<file path="src/rtl/keypad_display_motor_ctrl.sv">
// keypad_display_motor_ctrl: keypad scanner, 3-digit 7-seg multiplexer and RGB motor sequencer
module keypad_display_motor_ctrl #(
  parameter int SCAN_DIV = 1000000,
  parameter int MUX_DIV  = 100000
) (
  input  logic       clk,
  input  logic       reset,
  input  logic [3:0] fila,
  output logic [3:0] col,
  output logic [4:0] digito,
  output logic       cambio_digito,
  input  logic [4:0] c,
  input  logic [4:0] d,
  input  logic [4:0] u,
  output logic [2:0] enable,
  output logic [6:0] segmentos,
  input  logic       RGB_full,
  input  logic [2:0] flags,
  input  logic       enter,
  output logic [2:0] Motores
);
  localparam int SW = $clog2(SCAN_DIV);
  localparam int MW = $clog2(MUX_DIV);
  typedef enum logic [2:0] {IDLE, LOADED, RUN_R, RUN_G, RUN_B} state_t;
  state_t      r_state;
  logic [SW-1:0] r_scan_cnt;
  logic [MW-1:0] r_mux_cnt;
  logic        r_held;
  logic [2:0]  r_en_sync;
  logic        w_scan_tick;
  logic        w_mux_tick;
  logic        w_start;
  logic [1:0]  w_row;
  logic [1:0]  w_colk;
  logic        w_num;
  logic [4:0]  w_val;
  logic [2:0]  w_en_nxt;
  logic [4:0]  w_sel;
  logic [6:0]  w_glyph;
  // Tick strobes, key decode and next display slot selection
  always_comb begin
    w_scan_tick = r_scan_cnt == SW'(SCAN_DIV - 1);
    w_mux_tick  = r_mux_cnt == MW'(MUX_DIV - 1);
    w_start     = r_en_sync[1] & ~r_en_sync[2];
    w_row       = !fila[0] ? 2'd0 : !fila[1] ? 2'd1 : !fila[2] ? 2'd2 : 2'd3;
    w_colk      = !col[0] ? 2'd0 : !col[1] ? 2'd1 : !col[2] ? 2'd2 : 2'd3;
    w_num       = (w_row != 2'd3 && w_colk != 2'd3) || (w_row == 2'd3 && w_colk == 2'd1);
    w_val       = (w_row == 2'd3) ? 5'd0 : 5'd3 * {3'd0, w_row} + {3'd0, w_colk} + 5'd1;
    w_en_nxt    = {enable[1:0], enable[2]};
    w_sel       = !w_en_nxt[0] ? u : !w_en_nxt[1] ? d : c;
  end
  // Active-low glyph for the value about to be shown; 16..31 render as a dash
  always_comb begin
    case (w_sel)
      5'd0:    w_glyph = 7'b1000000;
      5'd1:    w_glyph = 7'b1111001;
      5'd2:    w_glyph = 7'b0100100;
      5'd3:    w_glyph = 7'b0110000;
      5'd4:    w_glyph = 7'b0011001;
      5'd5:    w_glyph = 7'b0010010;
      5'd6:    w_glyph = 7'b0000010;
      5'd7:    w_glyph = 7'b1111000;
      5'd8:    w_glyph = 7'b0000000;
      5'd9:    w_glyph = 7'b0010000;
      5'd10:   w_glyph = 7'b0001000;
      5'd11:   w_glyph = 7'b0000011;
      5'd12:   w_glyph = 7'b1000110;
      5'd13:   w_glyph = 7'b0100001;
      5'd14:   w_glyph = 7'b0000110;
      5'd15:   w_glyph = 7'b0001110;
      default: w_glyph = 7'b0111111;
    endcase
  end
  // Keypad scan: rotate columns, freeze on a press, emit one digit pulse per press
  always_ff @(posedge clk or posedge reset) begin
    if (reset) begin
      r_scan_cnt    <= '0;
      col           <= 4'b1110;
      r_held        <= 1'b0;
      digito        <= 5'd0;
      cambio_digito <= 1'b0;
    end else begin
      cambio_digito <= 1'b0;
      r_scan_cnt    <= w_scan_tick ? '0 : r_scan_cnt + 1'b1;
      if (w_scan_tick) begin
        if (r_held) r_held <= fila != 4'hF;
        else if (fila != 4'hF) begin
          r_held <= 1'b1;
          if (w_num) begin
            digito        <= w_val;
            cambio_digito <= 1'b1;
          end
        end else col <= {col[2:0], col[3]};
      end
    end
  end
  // Display mux: segments load together with the new digit select so no ghosting
  always_ff @(posedge clk or posedge reset) begin
    if (reset) begin
      r_mux_cnt <= '0;
      enable    <= 3'b110;
      segmentos <= 7'b1111111;
    end else begin
      r_mux_cnt <= w_mux_tick ? '0 : r_mux_cnt + 1'b1;
      if (w_mux_tick) begin
        enable    <= w_en_nxt;
        segmentos <= w_glyph;
      end
    end
  end
  // Enter synchronizer and previous-value flop for rising-edge detection
  always_ff @(posedge clk or posedge reset) begin
    if (reset) r_en_sync <= 3'b000;
    else r_en_sync <= {r_en_sync[1:0], enter};
  end
  // Motor sequencer with registered one-hot motor enables
  always_ff @(posedge clk or posedge reset) begin
    if (reset) begin
      r_state <= IDLE;
      Motores <= 3'b000;
    end else begin
      case (r_state)
        IDLE:    if (RGB_full) r_state <= LOADED;
        LOADED:  if (!RGB_full) r_state <= IDLE;
                 else if (w_start) begin
                   r_state <= RUN_R;
                   Motores <= 3'b100;
                 end
        RUN_R:   if (flags[2]) begin
                   r_state <= RUN_G;
                   Motores <= 3'b010;
                 end
        RUN_G:   if (flags[1]) begin
                   r_state <= RUN_B;
                   Motores <= 3'b001;
                 end
        RUN_B:   if (flags[0]) begin
                   r_state <= IDLE;
                   Motores <= 3'b000;
                 end
        default: begin
                   r_state <= IDLE;
                   Motores <= 3'b000;
                 end
      endcase
    end
  end
endmodule

</file>
<file path="config.mk">
export PLATFORM = ihp-sg13g2
export DESIGN_NAME = keypad_display_motor_ctrl
export DESIGN_NICKNAME = d
export VERILOG_FILES = /design/src/rtl/keypad_display_motor_ctrl.sv
export SDC_FILE = /design/constraint.sdc
export NUM_CORES = 1
export LEC_CHECK = 0
export BUFFER_PORTS_ARGS = -buffer_cell sg13g2_buf_4
export CORE_UTILIZATION = 48
export CTS_BUF_LIST = sg13g2_buf_8
export DETAILED_ROUTE_END_ITERATION = 10
export GPL_TIMING_DRIVEN = 0
export PLACE_DENSITY = 0.78
export SYNTH_ARGS = -nofsm -noshare
export SYNTH_HDL_FRONTEND = slang
export SYNTH_SLANG_ARGS = --single-unit
export TNS_END_PERCENT = 30
</file>
<file path="constraint.sdc">
create_clock -name clk -period 2.9 [get_ports clk]
set_input_delay 0.435 -clock clk [delete_from_list [all_inputs] [get_ports clk]]
set_output_delay 0.435 -clock clk [all_outputs]
set_load 0.01 [all_outputs]
</file>
# Yosys cells after proc, flatten, opt, wreduce, memory -nomap -nowiden
# Memory sizes are Yosys's and may differ from the RTL's.
# Index checks and enable logic that the tools add are counted.
# classes
muxes	30
n_mul	1
bitwise_logic	5
reduce_logical	8
eq_ne	18
addsub	4
# op_table
operator	n
$mux W3	10
$pmux W3 S5	2
$add A20 B1 Y20 const B	1
$eq A20 B20 Y1 const B	1
$mux W20	1
$add A17 B1 Y17 const B	1
$eq A17 B17 Y1 const B	1
$mux W17	1
$ne A2 B2 Y1 const B	8
$mux W5	3
$mux W1	8
$mux W2	4
$mux W7	1
$eq A3 B2 Y1 const B	2
$reduce_and A6 Y1	1
$add A4 B2 Y5	1
$add A5 B1 Y5 const B	1
$reduce_and A5 Y1	1
$mul A2 B2 Y4 const A	1
$ne A4 B4 Y1 const B	1
$not A1 Y1	4
$reduce_and A4 Y1	1
$eq A3 B1 Y1 const B	1
$eq A3 B3 Y1 const B	1
other kinds (8)	9
# word_totals
romBits	112
memories	1
ff_bits	67
word_cells	78
# memory_table
memory	words	width	rd	rd_clocked_by_memory_dff	wr	line	text
(no name shown)	16	7	1	0	0	54	case (w_sel)

# Longest topological paths before layout
# Gate-level depths: netlist (run 1).
# depth
ltp_word	10
ltp_mapped	7
depth_no_buf	5

# Worst setup path after synthesis (run 1)
# OpenSTA, ideal clock, no wires.
# synth_timing
kind	register to register
startpoint	register r_scan_cnt[0]
endpoint	register col[0]
path_stages_with_launch	8
n_path_buf	2
setup_time_ps	120
arrival_time_ps	1207
setup_slack_ps	1574
cell_sequence	dfrbpq_1 and4_1 buf_4 and3_2 and4_1 buf_8 nand3b_1 mux2_1
# synth_between
elab_chain_len	2
# synth_lines
element	line	text
start: declaration	26	logic [SW-1:0] r_scan_cnt;
start signal: assignment	84	r_scan_cnt <= w_scan_tick ? '0 : r_scan_cnt + 1'b1;
$eq A20 B20 Y1	42	w_scan_tick = r_scan_cnt == SW'(SCAN_DIV - 1);
$reduce_and A3 Y1 (no source line)	-	
end signal: assignment	93	end else col <= {col[2:0], col[3]};
end: declaration	9	output logic [3:0] col,
# No other way between the ends.
# A chain may end at the register's enable or synchronous reset.

# Final worst setup path (run 1)
# layout_timing
startpoint	register r_scan_cnt[0]
endpoint	register col[3]
# The elaborated chain is that of the path after synthesis.

==> flow_summary_export.csv, run 1 <==
group,metric,value,unit
yosys,syn-cell-area,0.00609,mm²
sta,finalCritPeriodShare,0.563,
yosys,avgSynthCellArea,17.4,µm²
hold_path,min_from,"r_en_sync[0]",
detailed_routing,wl,10.3,mm
sta,rsz0062_at_grt,"no",
detailed_routing,routed-wl-metal4,201,µm
sta,drv_fanout,1,
worst_setup_path,cp_common_cell,"and4_1",
power,power_leakage,350,nW
grt,overflow,0,
yosys,postSynthCellCount,349,
sta,setup_violations,0,
worst_setup_path,path_class,"flip-flop to flip-flop",
clock_network,cts.repair.resized,0,
detailed_routing,num_vias,2662,
detailed_routing,wl_metal2,6.21,mm
die,die_y,148,µm
die,rows,29,
detailed_routing,detail-route-antenna-nets,0,
clock_network,cts_setup_buffers,0,
grt,grtUsageTotal,0.0696,
clock_network,cts_tree,"built",
placed_design,routabilityCongestion,0.444,
clock_network,clockBufferDepth,2,
sta,tns,0,ns
detailed_routing,drt_first_pass_iters,4,
clock_network,path_clk_slew,0.03,ns
yosys,syn_nets,375,
sta,relSlewSlack,0.867,
die,die_w,148,µm
layout,fin_nets,465,
worst_setup_path,critPathMaxStageDelay,0.25,ns
die,io_pins,49,
clock_network,holdBufCountCts,0,
job,maxCapViolCount,0,
run_status,violations,"max-fanout violations",
sta,clock_skew,0.00349,ns
layout,layout_common_cells,"dfrbpq_1 (66), buf_4 (48), inv_1 (44)",
worst_setup_path,startpoint_type,"flip-flop",
sta,hold_viol_final,0,
detailed_routing,wl_per_cell,22.7,µm
yosys,synth_ff_type,"dfrbpq_1",
die,start_util,0.494,
clock_network,clock_sink_count,66,
detailed_routing,drc,0,
worst_setup_path,crit_start,"r_scan_cnt[0]",
grt,grt_pass1_vias,2806,
layout,syn2layout_area_growth,21.9,%
detailed_routing,route.metal3.wl,3.84,mm
die,die-area,0.0218,mm²
grt,grt_antenna_before_repair,0,
sta,worst_pin_slew,0.333,ns
detailed_routing,drt_iter0_drc,183,
die,core-area,0.0123,mm²
grt,grt_max_degree,17,
grt,grt_pass1_wl,17.3,mm
placed_design,hpwl,7.95,mm
run_status,status,"complete, but fails checks",
yosys,netlist.area_leader.share,0.531,
layout,layout_commonest_cell,"dfrbpq_1",
sta,fin_crit,1.63,ns
yosys,yosysWarnings,1,
detailed_routing,avgViaCountPerCell,5.90,
worst_setup_path,required,3.01,ns
clock_network,cts.root.buffer_cell,"buf_8",
worst_setup_path,reg2reg_from,"r_scan_cnt[0]",
yosys,yosysUniqueCellTypes,33,
worst_setup_path,crit_chain,"and4_1, buf_4, and3_2, and4_1, buf_8, buf_1, nand3b_1, mux2_1",
sta,final_max_slew_viol_count,0,
yosys,synth_area_leaders,"dfrbpq_1 (53%), xnor2_1 (6.0%), mux2_1 (4.2%)",
layout,n_antenna_cell,0,
power,peakVddDrop,0.00318,V
yosys,synth-seq-cells,66,
worst_setup_path,cp-end-kind,"flip-flop",
die,num_tap_cells,0,
layout,drive_gt1_frac,0.164,
power,p_per_area,289,mW/mm²
detailed_routing,top_layer,"Metal4",
hold_path,hold_path_class,"flip-flop to flip-flop",
worst_setup_path,worstPathArrival,1.74,ns
worst_setup_path,cp_slowest_cell,"nand3b_1",
worst_setup_path,critPathMaxFanout,8,
clock_network,cts_buffers,17,
yosys,yosysTopAreaCell,"dfrbpq_1",
yosys,seq_area_frac_synth,0.531,
clock_network,htree_levels,4,
sta,fmax,612,MHz
layout,final_util,0.603,
placed_design,io_buffers,47,
clock_network,insertion_delay,0.23,ns
-- state kept, by name, summed over array words and instances (netlist names) --
signal         flops
Motores            3
cambio_digito      1
col                4
digito             4
enable             3
r_en_sync          3
r_held             1
r_mux_cnt         17
r_scan_cnt        20
r_state            3
segmentos          7
-- layer usage --
metal | global-route usage | up-vias
Metal2 | 0.198 | 1177
Metal1 | - | 1427
Metal3 | 0.0932 | 58
Metal4 | 0.000211 | 0
Metal5 | 0 | -
-- kinds of logic after synthesis --
group,Yosys count,share of synthesized area
AND/OR/NAND/NOR,140,0.215
flip-flops,66,0.531
AO/OA/AOI/OAI,49,0.0808
buffers and inverters,45,0.0492
XOR/XNOR,34,0.0811
multiplexers,14,0.0417
other,1,0.00119
-- final cells by class --
cell class | count | area [µm²]
Fill cell | 654 | 4890
Sequential cell | 66 | 3230
Tie cell | 1 | 7.26
Clock buffer | 17 | 401
Clock inverter | 14 | 76.2
Buffer | 15 | 136
Inverter | 30 | 163
Timing Repair Buffer | 71 | 856
Multi-Input combinational cell | 237 | 2550
-- synth_stat cells (2+ instances only) --
cell type / count
a21o_1: 9
a21oi_1: 14
a221oi_1: 2
a22oi_1: 2
and2_1: 5
and3_1: 4
and4_1: 4
buf_1: 11
buf_2: 2
dfrbpq_1: 66
inv_1: 30
mux2_1: 14
nand2_1: 31
nand2b_1: 2
nand3_1: 23
nand3b_1: 2
nand4_1: 13
nor2_1: 26
nor2b_1: 3
nor3_1: 10
nor4_1: 3
nor4_2: 4
o21ai_1: 22
or2_1: 5
or3_1: 2
xnor2_1: 25
xor2_1: 9
-- path summary, 6_finish.rpt --
check / cells past startpoint / slack, ns / to
worst max-delay path: 8 / 1.27 / col[3]
worst min-delay path: 0 / 0.20 / r_en_sync[1]
worst max register to register: 8 / 1.27 / col[3]
worst min register to register: 0 / 0.20 / r_en_sync[1]
max in group asynchronous: 6 / 1.68 / r_scan_cnt[8]
min in group asynchronous: 4 / 0.68 / r_scan_cnt[19]
-- worst max-delay path: cells and delay by family, from the launching register on --
kind	cells	cell delay, ns
muxes	1	0.19
DFF	1	0.22
buffers and inverters	3	0.34
and+or+nand+nor	4	0.76
-- metrics by stage --
step | hold slack [ns] | power, mW | instances | instance area (µm²) | setup slack [ns]
after floorplan | 0.184 | 1.38 | 349 | 6090 | 1.10
after global placement | 0.188 | 1.44 | 396 | 6770 | 0.670
after detailed placement | 0.189 | 1.45 | 420 | 6940 | 1.28
after CTS | 0.199 | 2.15 | 451 | 7420 | 1.26
after global routing | 0.204 | 2.22 | 451 | 7420 | 1.15
final | 0.195 | 2.14 | 451 | 7420 | 1.27
-- power by group --
group	internal, mW	switching, mW
combinational	0.0795	0.0867
sequential	1.26	0.0166
clock	0.440	0.263
total	1.78	0.367
Power figures use the tool's default switching activity.
==> run 2, diff against run 1 <==
--- a/config.mk
+++ b/config.mk
@@ -10,7 +10,7 @@
 export CTS_BUF_LIST = sg13g2_buf_8
 export DETAILED_ROUTE_END_ITERATION = 10
 export GPL_TIMING_DRIVEN = 0
-export PLACE_DENSITY = 0.78
+export PLACE_DENSITY = 0.81
 export SYNTH_ARGS = -nofsm -noshare
 export SYNTH_HDL_FRONTEND = slang
 export SYNTH_SLANG_ARGS = --single-unit
==> constraint.sdc (replaced) <==
create_clock -name clk -period 1.5 [get_ports clk]
set_input_delay 0.225 -clock clk [delete_from_list [all_inputs] [get_ports clk]]
set_output_delay 0.225 -clock clk [all_outputs]
set_load 0.01 [all_outputs]
==> flow_summary_export.csv, run 2 (synthesis gave the netlist of run 1 again) <==
group,metric,value,unit
clock_network,clock_sink_count,66,
detailed_routing,num_vias,2778,
layout,largest-register,"r_scan_cnt",
grt,grt_pass1_wl,17.2,mm
placed_design,routabilityCongestion,0.451,
worst_setup_path,startpoint_type,"flip-flop",
layout,layout_common_cells,"dfrbpq_1 (64), buf_4 (48), inv_1 (43)",
die,num_tap_cells,0,
layout,stdcell_count,458,
clock_network,clockBufferDepth,2,
layout,n_antenna_cell,0,
layout,drive_gt1_frac,0.194,
layout,syn2layout_area_growth,23.8,%
worst_setup_path,path_class,"flip-flop to flip-flop",
die,die_y,148,µm
sta,setup_violations,0,
placed_design,io_buffers,47,
clock_network,cts_tree,"built",
detailed_routing,drt_iter0_drc,248,
sta,worst_pin_slew,0.296,ns
power,power_leakage,350,nW
layout,layout_commonest_cell,"dfrbpq_1",
detailed_routing,drt_first_pass_iters,5,
sta,fin_crit,1.40,ns
worst_setup_path,cp-end-kind,"flip-flop",
worst_setup_path,critPathMaxFanout,5,
clock_network,insertion_delay,0.22,ns
layout,largest_reg_flops,20,
die,io_pins,49,
job,maxCapViolCount,0,
power,pwr-share-comb,0.079,
power,power.switching,0.709,mW
detailed_routing,wl,10.4,mm
layout,multi_input_area,0.00256,mm²
sta,finalCritPeriodShare,0.931,
placed_design,post-place-cells,418,
grt,grt_pass1_vias,2749,
power,p_per_area,550,mW/mm²
die,die_w,148,µm
grt,overflow,0,
clock_network,path_clk_slew,0.03,ns
die,core-area,0.0123,mm²
layout,design_area,0.00754,mm²
grt,grtUsageTotal,0.0691,
die,start_util,0.494,
sta,hold_viol_final,0,
detailed_routing,detail-route-antenna-nets,0,
grt,grt_max_degree,17,
layout,largestRegisters,"r_scan_cnt (20), r_mux_cnt (17), segmentos (7)",
power,peakVddDrop,0.00531,V
clock_network,cts.root.buffer_cell,"buf_8",
sta,clock_skew,0.00372,ns
hold_path,hold_path_class,"input port to flip-flop",
power,p_int,3.44,mW
run_status,violations,"max-fanout violations",
power,pwr-share-seq,0.594,
placed_design,hpwl,7.86,mm
clock_network,htree_levels,4,
layout,fillers,620,
detailed_routing,drc,0,
layout,fin_nets,472,
run_status,status,"complete, but fails checks",
grt,grt_antenna_before_repair,0,
power,swShare,0.171,
worst_setup_path,worstPathArrival,1.50,ns
detailed_routing,avgViaCountPerCell,6.07,
sta,drv_fanout,1,
clock_network,cts_buffers,17,
worst_setup_path,required,1.61,ns
sta,relSlewSlack,0.882,
detailed_routing,wl_per_cell,22.6,µm
die,die-area,0.0218,mm²
sta,final_max_slew_viol_count,0,
die,rows,29,
placed_design,dpl_cell_area,0.00693,mm²
layout,regArea,0.00324,mm²
sta,fmax,716,MHz
sta,rsz0062_at_grt,"yes",
power,p_clk_frac,0.328,
-- run 2: cell count changes in the layout (fill, tap and decap cells not counted), sizes merged --
cell and change:
buf +7
-- run 2: path summary, 6_finish.rpt --
kind                              start             to  slack [ns]  cells past startpoint
max in group asynchronous         reset   r_mux_cnt[5]        0.51                      5
max                        r_mux_cnt[0]  r_mux_cnt[16]        0.10                      6
max reg2reg                r_mux_cnt[0]  r_mux_cnt[16]        0.10                      6
min reg2reg                r_en_sync[1]   r_en_sync[2]        0.21                      0
min in group asynchronous         reset      digito[1]        0.35                      3
min                               enter   r_en_sync[0]        0.09                      1
-- run 2: per-stage QoR --
stage | utilization | setup TNS (ns) | hold slack, ns | power (mW) | setup WS [ns]
finish | 0.612 | 0 | 0.0898 | 4.15 | 0.104
global route | 0.612 | -0.0149 | 0.0672 | 4.28 | -0.0149
CTS | 0.605 | 0 | 0.0823 | 4.16 | 0.000403
detailed placement | 0.563 | -0.573 | 0.201 | 2.80 | -0.114
global placement | 0.550 | 0 | 0.197 | 2.77 | 0.0490
floorplan | - | 0 | 0.184 | 2.66 | 0.174
-- run 2: layout make-up --
cell class | count | area share
timing repair buffer | 78 | 0.126
tie | 1 | 0.000963
multi-input combinational | 237 | 0.339
sequential | 66 | 0.429
inverter | 30 | 0.0219
clock buffer | 17 | 0.0532
buffer | 15 | 0.0193
clock inverter | 14 | 0.0101
-- run 2: timing repair --
item / in CTS / in global routing
pin swaps: 3 / 6
resized for setup: 2 / 12
setup buffers: 4 / 5
hold buffers: 0 / 0
endpoints found under the setup margin: 13 / 19
-- run 2: metal layers --
| layer | wire, µm | global-route usage | vias to the layer above |
|---|---|---|---|
| Metal5 | 0 | 0 | - |
| Metal4 | 511 | 0 | 0 |
| Metal3 | 3910 | 0.0940 | 95 |
| Metal2 | 5940 | 0.195 | 1238 |
| Metal1 | - | - | 1445 |
-- run 2: power groups by stage --
stage / Sequential, mW / Clock [mW] / Combinational [mW]
finish: 2.46 / 1.36 / 0.326
floorplan: 2.48 / 0 / 0.180
global route: 2.47 / 1.46 / 0.357
detailed placement: 2.48 / 0 / 0.322
global placement: 2.48 / 0 / 0.289
CTS: 2.46 / 1.38 / 0.325
-- run 2: worst max-delay path, stage by stage, from the launching register on --
cell and delay, ns:
dfrbpq_1 0.23, nand4_1 0.18, buf_2 0.13, nor4_2 0.22, nand4_1 0.22, or2_1 0.16, mux2_1 0.13
==> run 3, diff against run 2 <==
--- a/config.mk
+++ b/config.mk
@@ -11,6 +11,7 @@
 export DETAILED_ROUTE_END_ITERATION = 10
 export GPL_TIMING_DRIVEN = 0
 export PLACE_DENSITY = 0.81
+export RECOVER_POWER = 25
 export SYNTH_ARGS = -nofsm -noshare
 export SYNTH_HDL_FRONTEND = slang
 export SYNTH_SLANG_ARGS = --single-unit
==> flow_summary_export.csv, run 3 (synthesis gave the netlist of run 1 again) <==
group,metric,value,unit
run_status,status,"complete, but fails checks",
run_status,violations,"max-fanout violations",
worst_setup_path,startpoint_type,"flip-flop",
layout,fillers,621,
detailed_routing,wl,10.4,mm
worst_setup_path,rrSetupSlack,0.10,ns
clock_network,cts_tree,"built",
sta,hold_viol_final,0,
grt,grt_max_degree,17,
die,rows,29,
hold_path,min_from,"r_en_sync[1]",
detailed_routing,detail-route-antenna-nets,0,
detailed_routing,drt_first_pass_iters,4,
power,finalPower,4.14,mW
sta,finalCritPeriodShare,0.932,
worst_setup_path,required,1.60,ns
sta,setup_violations,0,
worst_setup_path,path_class,"flip-flop to flip-flop",
layout,largest_reg_flops,20,
clock_network,htree_levels,4,
grt,grt_antenna_before_repair,0,
hold_path,hold_end,"r_en_sync[2]",
sta,worst_pin_slew,0.298,ns
worst_setup_path,worst_r2r_endpoint,"r_mux_cnt[16]",
hold_path,hold_path_class,"flip-flop to flip-flop",
clock_network,cts_buffers,17,
sta,tns,0,ns
worst_setup_path,critPathMaxFanout,5,
placed_design,hpwl,7.86,mm
layout,n_antenna_cell,0,
layout,syn2layout_area_growth,23.8,%
clock_network,clockBufferDepth,2,
clock_network,cts.root.buffer_cell,"buf_8",
power,peakVddDrop,0.00535,V
hold_path,worstHoldPathCells,0,
die,core-area,0.0123,mm²
job,maxCapViolCount,0,
layout,drive_gt1_frac,0.186,
worst_setup_path,cp-end-kind,"flip-flop",
worst_setup_path,crit_start,"r_mux_cnt[0]",
worst_setup_path,worst-path-buf-inv,1,
worst_setup_path,cp_slowest_cell,"dfrbpq_1",
sta,worst_hold_slack,0.206,ns
layout,fin_nets,472,
power,power_leakage,350,nW
clock_network,clock_sink_count,66,
detailed_routing,avgViaCountPerCell,6.03,
detailed_routing,drt_iter0_drc,250,
grt,grtUsageTotal,0.0691,
sta,drv_fanout,1,
placed_design,routabilityCongestion,0.451,
worst_setup_path,worstPathArrival,1.50,ns
worst_setup_path,cp_common_cell,"nand4_1",
worst_setup_path,critPathMaxStageDelay,0.23,ns
sta,final_max_slew_viol_count,0,
layout,multi_input_area,0.00256,mm²
die,die_w,148,µm
worst_setup_path,reg2reg_from,"r_mux_cnt[0]",
detailed_routing,num_vias,2763,
clock_network,path_clk_slew,0.03,ns
sta,fmax,716,MHz
worst_setup_path,r2r.worst_path.cells,6,
detailed_routing,wl_per_cell,22.6,µm
layout,largestRegisters,"r_scan_cnt (20), r_mux_cnt (17), segmentos (7)",
layout,layout_common_cells,"dfrbpq_1 (64), buf_4 (45), inv_1 (44)",
clock_network,insertion_delay,0.22,ns
worst_setup_path,crit_chain,"nand4_1, buf_2, nor4_2, nand4_1, or2_1, mux2_1",
grt,overflow,0,
placed_design,io_buffers,47,
sta,relSlewSlack,0.881,
die,io_pins,49,
sta,fin_crit,1.40,ns
layout,largest-register,"r_scan_cnt",
sta,rsz0062_at_grt,"yes",
grt,grt_pass1_wl,17.2,mm
die,start_util,0.494,
detailed_routing,drc,0,
die,num_tap_cells,0,
worst_setup_path,critPathTopFamily,"simple AND/OR/NAND/NOR gates",
die,die_y,148,µm
power,p_per_area,550,mW/mm²
layout,layout_commonest_cell,"dfrbpq_1",
sta,clock_skew,0.00449,ns
layout,regArea,0.00324,mm²
die,die-area,0.0218,mm²
grt,grt_pass1_vias,2749,
-- run 3: worst max path at each step --
stage                    end  depth (start not counted)
2_1_floorplan         col[0]                          7
3_3_place_gp    segmentos[0]                          6
3_5_place_dp          col[0]                          8
4_1_cts         segmentos[4]                         10
5_1_grt        r_mux_cnt[16]                          6
6_report       r_mux_cnt[16]                          6
-- run 3: worst reg2reg max path: stages, from the launching register on --
cell      delay (ns)
dfrbpq_1        0.23
nand4_1         0.18
buf_2           0.13
nor4_2          0.22
nand4_1         0.22
or2_1           0.16
mux2_1          0.13
-- run 3: layout make-up --
class | instances | area share
sequential | 66 | 0.430
multi-input combinational | 237 | 0.340
timing repair buffer | 78 | 0.126
clock buffer | 17 | 0.0532
inverter | 30 | 0.0217
buffer | 15 | 0.0193
clock inverter | 14 | 0.0101
tie | 1 | 0.000963
-- run 3: what timing repair did --
item | CTS | global route
gates cloned | 0 | 0
pin swaps | 3 | 6
setup buffers | 4 | 5
resized for setup | 2 | 12
hold buffers | 0 | 0
setup endpoints to repair | 13 | 19
-- run 3: per-stage QoR --
step                instance area (µm²)   util  std cells  setup WS [ns]
floorplan                          6090      -        349          0.174
global route                       7540  0.612        458        -0.0149
detailed placement                 6930  0.563        418         -0.114
CTS                                7450  0.605        453       0.000403
finish                             7540  0.612        458          0.102
global placement                   6770  0.550        396         0.0490
-- run 3: report_power, final --
part           switching [mW]  total, mW  internal (mW)
clock                   0.507       1.36          0.851
sequential             0.0306       2.46           2.43
combinational           0.170      0.325          0.155
-- run 3: routing by layer --
layer	vias up	wire length, µm	GRT usage
Metal1	1445	-	-
Metal4	0	455	0
Metal5	-	0	0
Metal3	83	3920	0.0940
Metal2	1235	5980	0.195
